--- src/rtl/trace_pkg.sv ---
// Shared types and constants for the commit trace buffer.
// Latency: n/a (types, constants and a pure classification function only).
// Backpressure: n/a.
package trace_pkg;

    localparam int INUM_W = 32;
    localparam int DROP_W = 16;
    localparam int CYC_W  = 32;
    localparam int KIND_W = 3;

    typedef enum logic [KIND_W-1:0] {
        KIND_NOP_BR = 3'd0,
        KIND_REG    = 3'd1,
        KIND_LD     = 3'd2,
        KIND_ST     = 3'd3,
        KIND_STU    = 3'd4
    } trace_kind_e;

    // A store that also writes a register (e.g. store-conditional) wins over
    // a load; a load without a register write is not a useful trace event.
    function automatic trace_kind_e classify_kind(input logic reg_write,
                                                  input logic mem_read,
                                                  input logic mem_write);
        trace_kind_e k;
        k = KIND_NOP_BR;
        if (reg_write && mem_write) begin
            k = KIND_STU;
        end else if (reg_write && mem_read) begin
            k = KIND_LD;
        end else if (reg_write) begin
            k = KIND_REG;
        end else if (mem_write) begin
            k = KIND_ST;
        end
        return k;
    endfunction

endpackage

--- src/rtl/trace_fifo.sv ---
// Generic synchronous FIFO holding WIDTH-bit words in DEPTH slots.
// Latency: a pushed word is visible at dout_o one cycle later; no bypass.
// Backpressure: push when full is accepted only together with a pop; pop when empty is ignored.
module trace_fifo #(
    parameter int  WIDTH = 8,
    parameter int  DEPTH = 4,
    localparam int LVL_W = $clog2(DEPTH + 1),
    localparam int PTR_W = $clog2(DEPTH)
) (
    input  logic             clk,
    input  logic             rst,
    input  logic             push_i,
    input  logic             pop_i,
    input  logic [WIDTH-1:0] din_i,
    output logic [WIDTH-1:0] dout_o,
    output logic [LVL_W-1:0] level_o
);

    logic [WIDTH-1:0] mem_q [DEPTH];
    logic [PTR_W-1:0] wr_ptr_q, rd_ptr_q;
    logic [LVL_W-1:0] level_q, level_d;
    logic             do_push, do_pop;

    assign do_pop  = pop_i && (level_q != '0);
    assign do_push = push_i && ((level_q != LVL_W'(DEPTH)) || do_pop);

    // Occupancy changes only when exactly one of push/pop happens.
    always_comb begin
        level_d = level_q;
        if (do_push && !do_pop) begin
            level_d = level_q + LVL_W'(1);
        end else if (do_pop && !do_push) begin
            level_d = level_q - LVL_W'(1);
        end
    end

    // Pointers and occupancy; DEPTH is a power of two so pointers wrap freely.
    always_ff @(posedge clk) begin
        if (rst) begin
            wr_ptr_q <= '0;
            rd_ptr_q <= '0;
            level_q  <= '0;
        end else begin
            if (do_push) wr_ptr_q <= wr_ptr_q + PTR_W'(1);
            if (do_pop)  rd_ptr_q <= rd_ptr_q + PTR_W'(1);
            level_q <= level_d;
        end
    end

    // Storage; when full with push+pop the write lands in the slot being read out this cycle.
    always_ff @(posedge clk) begin
        if (do_push) mem_q[wr_ptr_q] <= din_i;
    end

    assign dout_o  = mem_q[rd_ptr_q];
    assign level_o = level_q;

endmodule

--- src/rtl/commit_trace_buffer.sv ---
// Captures retired instructions into packed trace records and queues them for a drain port
// (TRACE_CYCLE_STAMP_EN prepends a 32-bit cycle stamp). Latency: 1 cycle from retirement to tr_valid.
// Backpressure: tr_valid/tr_ready drain; when full without a pop the retirement is dropped and counted.
module commit_trace_buffer
    import trace_pkg::*;
#(
    parameter int  XLEN          = 32,
    parameter int  RA_W          = 5,
    parameter int  DEPTH         = 16,
    parameter int  STALL_ON_FULL = 0,
    localparam int LVL_W         = $clog2(DEPTH + 1),
`ifdef TRACE_CYCLE_STAMP_EN
    localparam int STAMP_W       = CYC_W,
`else
    localparam int STAMP_W       = 0,
`endif
    localparam int BASE_W        = INUM_W + KIND_W + XLEN + 32 + RA_W + 3 * XLEN,
    localparam int TR_W          = STAMP_W + BASE_W
) (
    input  logic              clk,
    input  logic              rst,
    input  logic              enable,
    input  logic              ret_valid,
    input  logic [XLEN-1:0]   ret_pc,
    input  logic [31:0]       ret_instr,
    input  logic              ret_reg_write,
    input  logic [RA_W-1:0]   ret_rd,
    input  logic [XLEN-1:0]   ret_wdata,
    input  logic              ret_mem_read,
    input  logic              ret_mem_write,
    input  logic [XLEN-1:0]   ret_mem_addr,
    input  logic [XLEN-1:0]   ret_mem_data,
    output logic              tr_valid,
    input  logic              tr_ready,
    output logic [TR_W-1:0]   tr_record,
    output logic              stall_req,
    output logic [LVL_W-1:0]  level,
    output logic [INUM_W-1:0] inst_count,
    output logic [DROP_W-1:0] drop_count
);

    logic [INUM_W-1:0] inst_count_q, inst_count_d;
    logic [DROP_W-1:0] drop_count_q, drop_count_d;
    logic [LVL_W-1:0]  fifo_level;
    logic [BASE_W-1:0] rec_base;
    logic [TR_W-1:0]   rec_in, fifo_dout;
    logic              counted, do_pop, do_push, do_drop, full;
    trace_kind_e       kind;

    assign kind     = classify_kind(ret_reg_write, ret_mem_read, ret_mem_write);
    assign rec_base = {inst_count_q, KIND_W'(kind), ret_pc, ret_instr, ret_rd,
                       ret_wdata, ret_mem_addr, ret_mem_data};

`ifdef TRACE_CYCLE_STAMP_EN
    logic [CYC_W-1:0] cyc_q, cyc_d;

    assign cyc_d  = cyc_q + CYC_W'(1);
    assign rec_in = {cyc_q, rec_base};

    // Free-running cycle stamp, zero in the first cycle after reset.
    always_ff @(posedge clk) begin
        if (rst) cyc_q <= '0;
        else     cyc_q <= cyc_d;
    end
`else
    assign rec_in = rec_base;
`endif

    assign full     = (fifo_level == LVL_W'(DEPTH));
    assign tr_valid = (fifo_level != '0);
    assign do_pop   = tr_valid && tr_ready;
    assign counted  = ret_valid && enable;
    // A pop in the same cycle frees the slot, so a full buffer still accepts.
    assign do_push  = counted && (!full || do_pop);
    assign do_drop  = counted && full && !do_pop;

    // Every counted retirement consumes an inum, dropped or not, so drops show up as gaps.
    always_comb begin
        inst_count_d = inst_count_q;
        drop_count_d = drop_count_q;
        if (counted) inst_count_d = inst_count_q + INUM_W'(1);
        if (do_drop && (drop_count_q != '1)) drop_count_d = drop_count_q + DROP_W'(1);
    end

    // Counter registers; reset wins over any retirement in the same cycle.
    always_ff @(posedge clk) begin
        if (rst) begin
            inst_count_q <= '0;
            drop_count_q <= '0;
        end else begin
            inst_count_q <= inst_count_d;
            drop_count_q <= drop_count_d;
        end
    end

    trace_fifo #(
        .WIDTH (TR_W),
        .DEPTH (DEPTH)
    ) u_fifo (
        .clk     (clk),
        .rst     (rst),
        .push_i  (do_push),
        .pop_i   (do_pop),
        .din_i   (rec_in),
        .dout_o  (fifo_dout),
        .level_o (fifo_level)
    );

    // Hide stale storage so an empty buffer presents an all-zero record.
    assign tr_record  = tr_valid ? fifo_dout : '0;
    assign stall_req  = (STALL_ON_FULL != 0) && full;
    assign level      = fifo_level;
    assign inst_count = inst_count_q;
    assign drop_count = drop_count_q;

endmodule

--- config.mk ---
export PLATFORM = asap7
export DESIGN_NAME = commit_trace_buffer
export DESIGN_NICKNAME = d
export VERILOG_FILES = /design/src/rtl/trace_pkg.sv /design/src/rtl/trace_fifo.sv /design/src/rtl/commit_trace_buffer.sv
export SDC_FILE = /design/constraint.sdc
export NUM_CORES = 2
export LEC_CHECK = 0
export ABC_CLOCK_PERIOD_IN_PS = 590
export BUFFER_PORTS_ARGS = -buffer_cell BUFx3_ASAP7_75t_R
export CORE_MARGIN = 1
export CORE_UTILIZATION = 63
export CORNER = BC
export DETAILED_ROUTE_END_ITERATION = 10
export PLACE_DENSITY = 0.94
export SLEW_MARGIN = 5
export SYNTH_ARGS = -nofsm -noshare
export SYNTH_HDL_FRONTEND = slang
export SYNTH_SLANG_ARGS = --single-unit
--- constraint.sdc ---
# times in ps, capacitances in fF
create_clock -name clk -period 590 [get_ports clk]
set_input_delay 59 -clock clk [delete_from_list [all_inputs] [get_ports clk]]
set_output_delay 59 -clock clk [all_outputs]
set_load 0.5 [all_outputs]
; ---- After elaboration in Yosys (flattened, before gate mapping)
; Memories as Yosys holds them, arrays and structs flattened. A register that Yosys moved wholly into a read port is not among the register bits.
; Index checks and enable logic that the tools add are counted.
[totals]
in_bits = 173
reg_bits = 61
mem_bits_rw = 3200
mem_count = 1
word_cells = 46
[classes]
muxes = 11
n_reduce_logical = 20
eq_ne = 3
add_sub_neg = 6
[mem_list]
columns = name, words, word_bits, read_ports, rd_clocked_by_memory_dff, write_ports, line_no
row1 = u_fifo.mem_q, 16, 200, 1, 1, 1, trace_fifo.sv:19  ; logic [WIDTH-1:0] mem_q [DEPTH];
[ops]
columns = operator, n
row1 = $mux W200, 1
row2 = $add A32 B1 Y32 const B, 1
row3 = $add A16 B1 Y16 const B, 1
row4 = $ne A16 B16 Y1 const B, 1
row5 = $logic_and A1 B1 Y1, 12
row6 = $mux W5, 2
row7 = $add A4 B1 Y4 const B, 2
row8 = $mux W4, 2
row9 = $mux W2, 3
row10 = $add A5 B1 Y5 const B, 1
row11 = $eq A5 B5 Y1 const B, 1
row12 = $ne A5 B5 Y1 const B, 1
row13 = $reduce_bool A5 Y1, 1
row14 = $sub A5 B1 Y5 const B, 1
row15 = $logic_not A1 Y1, 4
row16 = $mux W3, 1
row17 = $logic_or A1 B1 Y1, 2
row18 = $mux W1, 2
row19 = $reduce_bool A2 Y1, 1

; ---- Longest topological paths before layout
[logic_depth]
depth_word = 9
depth_mapped = 9

; ---- Cells and area by module
; Synthesis repeated with hierarchy kept, for this count alone.
[hier_totals]
cells_unflattened = 17568
area_unflattened_um2 = 2203.782
[modules_own_cells]
columns = mod, area_each_um2, cells_per_inst, instances
row1 = trace_fifo, 2147.415, 17048, 1
row2 = commit_trace_buffer, 56.366, 520, 1

; ---- Worst setup path before layout
; No wires, ideal clock.
[synth_timing]
path_type = register to output
from = register (tool-made name)
to = output port tr_record[0]
slack_ps = 335.8
path_buffers = 4
stages_incl_launch_ff = 9
arrival_time_ps = 195.2
required_ps = 531.0
cell_sequence = DFFHQNx1 > BUFx2 > BUFx2 > BUFx2 > BUFx2 > NAND2x1 > OA211x2 > OA33x2 > AND3x1
[synth_lines]
columns = element, line_no
row1 = "end, declared", commit_trace_buffer.sv:35  ; output logic [TR_W-1:0] tr_record,

==> run summary <==
Once detail routing completed, the nets flagged for antenna violations numbered 0. The worst setup slack after layout came out at -3.18 ps. The worst hold-check path type was in -> reg. The clock arrives with 8.99 ps of skew. Summed over all failing endpoints, the final setup total negative slack is -6.07 ps. The tools report the via count of the first global-routing pass as 139000. The antenna cell count is 0, and the average detailed-routed wire length per instance is 2.96 um. The logs give 19.0 ps for the worst hold-check slack and 0 for the count of final hold-check violations. Summing the sequential cell areas from Yosys gives 44.3% of the chip area.

The maximum fanout encountered on the critical timing path is 132. The flow ran to the end, but the final reports show violations. The later pin in the worst-skew pair is clocked with a latency of 101 ps. The fraction of layout cells with a size suffix above 1 came out at 30.6%. The congestion estimate from routability-driven global placement came to 0.574. After clock tree synthesis, the clock-pin slew on the worst setup and hold paths is 22 ps. TritonCTS built the clock tree. The worst setup path is launched from a register. The worst pin sits at a relative slew slack of -3.78%. The cell area that synthesis handed to floorplanning was 2150 sq um. Global routing consumed, on the M2 layer, 38.0% of the routing resources. Count of mapped cells out of synthesis: 17100. Clock tree root buffer cell: BUFx16f. For this run the aggregate overflow at the end of global routing stands at 0. The final critical path takes up 101% of the cycle. The net count after synthesis came out at 17300. CTS built an H-tree with a depth of 4.

By area the synthesized netlist is led by DFFHQNx1 (44%), AO21x1 (11%), OA211x2 (8.7%). The register area was 952 sq um. The number of warning messages in the yosys log is 1, and the maximum clock insertion buffer count is 4. The biggest area contributor in the post-synthesis netlist is DFFHQNx1. The distinct cell type count of the synthesized netlist came out at 30. In this run the tool buffered the top-level ports with 426 buffer cells. The first global-routing pass estimated 78100 um of wire. In the global route stage, M4 resource usage came out at 4.09%. The reported leakage power was 1580 nW; the number of detailed-route iterations in the first pass was 6. The number of max-slew violations in the final report was 22.

For the number of placement rows, the log shows 216. Data on the critical path is required at its endpoint by 531 ps. The peak supply drop is 6300 uV. Entering global routing, the biggest net connects 145 pins.

For this block, the initial DRC count from the detailed router was 5256. Die outline width: 60.4 um. In this run the mean area of a mapped cell was 0.126 sq um. Summed over its instances, the top area cell type makes up 44.3% of the synthesized netlist area. Measured along the y axis, the die boundary spans 60.4 um. Once the clock tree was built, the resizer swapped 0 gates to a different size. Floorplan die area: 3650 sq um. Critical path start-end classification: reg -> out. The measured slew at the worst slew-check pin was 332 ps. Derived from the worst setup path, the maximum achievable clock frequency is 1690 MHz. The detail-routed via count per cell is 8.87, and the post-synthesis to final-layout area growth is 5.23%.

Setup repair after global routing left no endpoint under its margin. The proportion of register bits with asynchronous set or reset after synthesis is 0%, and the number of DRC violations after detailed routing is 0. The worst setup path is captured at an output pin. The shortest period the worst path allows is 593 ps, and the final wirelength is 52800 um. At the end of the flow, the number of nets in the layout was 17200. After filler insertion, the fill cell instance count of the layout stands at 14100. The run gives 3265 as the TritonCTS sink count. Setup violations remaining at the end of the flow were counted as 3.

Power spread over the standard cell area amounts to 11000 nW/um^2. 428 I/O pins were placed. The logs give 29000 um for the final HPWL from detailed placement and 534 ps for the data arrival time of the worst path. Total core area: 3400 sq um. Most utilized layer in the global route result: M2. For this run, global-route usage on M3 was measured as 34.7%.

The final reports fail on slew limit, setup timing. The total track usage is 16.4%. Counting flops and latches in the post-synthesis netlist gives 3265. Clock buffer count from CTS: 163. Once the floorplan was initialized, standard cells occupied 63.2% of the core. For this run, the leading register cell type out of synthesis is DFFHQNx1. Buffers added to address setup during post-CTS repair amount to 0.

The detailed router placed 158000 vias in this run. The tool flagged a number of max-cap violations equal to 0. In the final layout, the multi-input gates occupy 1000 sq um.
[worst max-delay path, cell delays in order (launching register included)]
cell and delay, ps:
DFFHQNx3 99, BUFx24 58, OA211x2 71, OA33x2 31, AND3x1 14, BUFx3 12
[logic make-up after synthesis]
family                     count (synthesis)  synth area share (%)
buffers and inverters                   3350                  9.31
DFF                                     3265                  44.3
and+or+nand+nor                         5094                  20.8
xor gates and xnor gates                  26                 0.194
AOI/OAI and AO/OA                       5348                  25.4
other                                      1               0.00203
adders and majority gates                  1               0.00949
[routing by layer]
layer  vias to the layer above  wire length, um
M2                       83700            15400
M1                       57000                -
M6                           8               38
M7                           -               15
M3                       15700            26000
M4                        1470             9530
M5                          34             1740
[state kept, by name (all words and copies together), names as in the netlist, named ones only]
register         cells
u_fifo.wr_ptr_q      4
drop_count          16
u_fifo.mem_q      3200
u_fifo.level_o       5
inst_count          32
u_fifo.rd_ptr_q      4
[synthesized netlist by cell type (2+ instances only)]
cell type / count
DFFHQNx1: 3265
AO21x1: 2760
NAND2x1: 2030
INVx1: 1673
OA211x2: 1607
BUFx2: 1382
NOR2x1: 1328
AND2x2: 861
AND3x1: 735
OA21x2: 557
OA33x2: 400
BUFx3: 277
OR3x1: 68
OR2x2: 25
OR4x1: 25
XNOR2x2: 25
BUFx4f: 18
OAI21x1: 14
OR5x1: 10
AOI21x1: 6
AND4x1: 4
NOR3x1: 4
AND5x1: 2
AOI211x1: 2
NOR2x2: 2
[stage by stage]
step	util [%]	cell area, sq um	setup slack, ps	total power [W]	instances
floorplan	-	2150	336	0.0159	17100
global route	66.5	2260	58.5	0.0253	17800
detailed placement	62.2	2120	180	0.0174	16800
CTS	66.5	2260	79.3	0.0247	17800
global placement	62.2	2120	183	0.0173	16800
finish	66.5	2260	-3.18	0.0249	17800
[power by group]
| group | internal [W] | switching (W) |
|---|---|---|
| clock network | 0.00440 | 0.00306 |
| logic | 0.00377 | 0.00327 |
| registers | 0.00977 | 0.000593 |
[repair_timing]
item | 4_1_cts | 5_1_grt
setup endpoints to repair | 0 | 0
hold buffers | 699 | 0
endpoints found under the hold margin | 2681 | 0
[final timing paths]
kind	startpoint	to	slack (ps)	cells after the start
min reg2reg	u_fifo.mem_q[13][35]	u_fifo.mem_q[13][35]	45	2
min	ret_wdata[13]	u_fifo.mem_q[8][77]	19	5
max	register	tr_record[53]	-3	5
max reg2reg	u_fifo.wr_ptr_q[2]	u_fifo.mem_q[1][155]	172	6
[layout make-up]
class | instances | share of cell area, %
Clock buffer | 263 | 3.84
Clock inverter | 30 | 0.256
Inverter | 1673 | 3.24
Multi-Input combinational cell | 10500 | 44.2
Sequential cell | 3265 | 42.1
Tap cell | 650 | 0.838
Tie cell | 1 | 0.00193
Timing Repair Buffer | 1449 | 5.56
[placed cells by master (no fill, tap or decap), types with 18 or more instances in the layout]
cell	instances
DFFHQNx1	3263
AO21x1	2760
NAND2x1	2025
INVx1	1670
OA211x2	1607
NOR2x1	1327
AND2x2	859
AND3x1	728
BUFx2	726
BUFx3	613
OA21x2	557
OA33x2	400
BUFx24	159
BUFx6f	132
OR3x1	58
BUFx12	36
BUFx4f	28
OR4x1	25
XNOR2x2	25
OR2x2	22
BUFx16f	18
(Power assumes the default switching activity.)
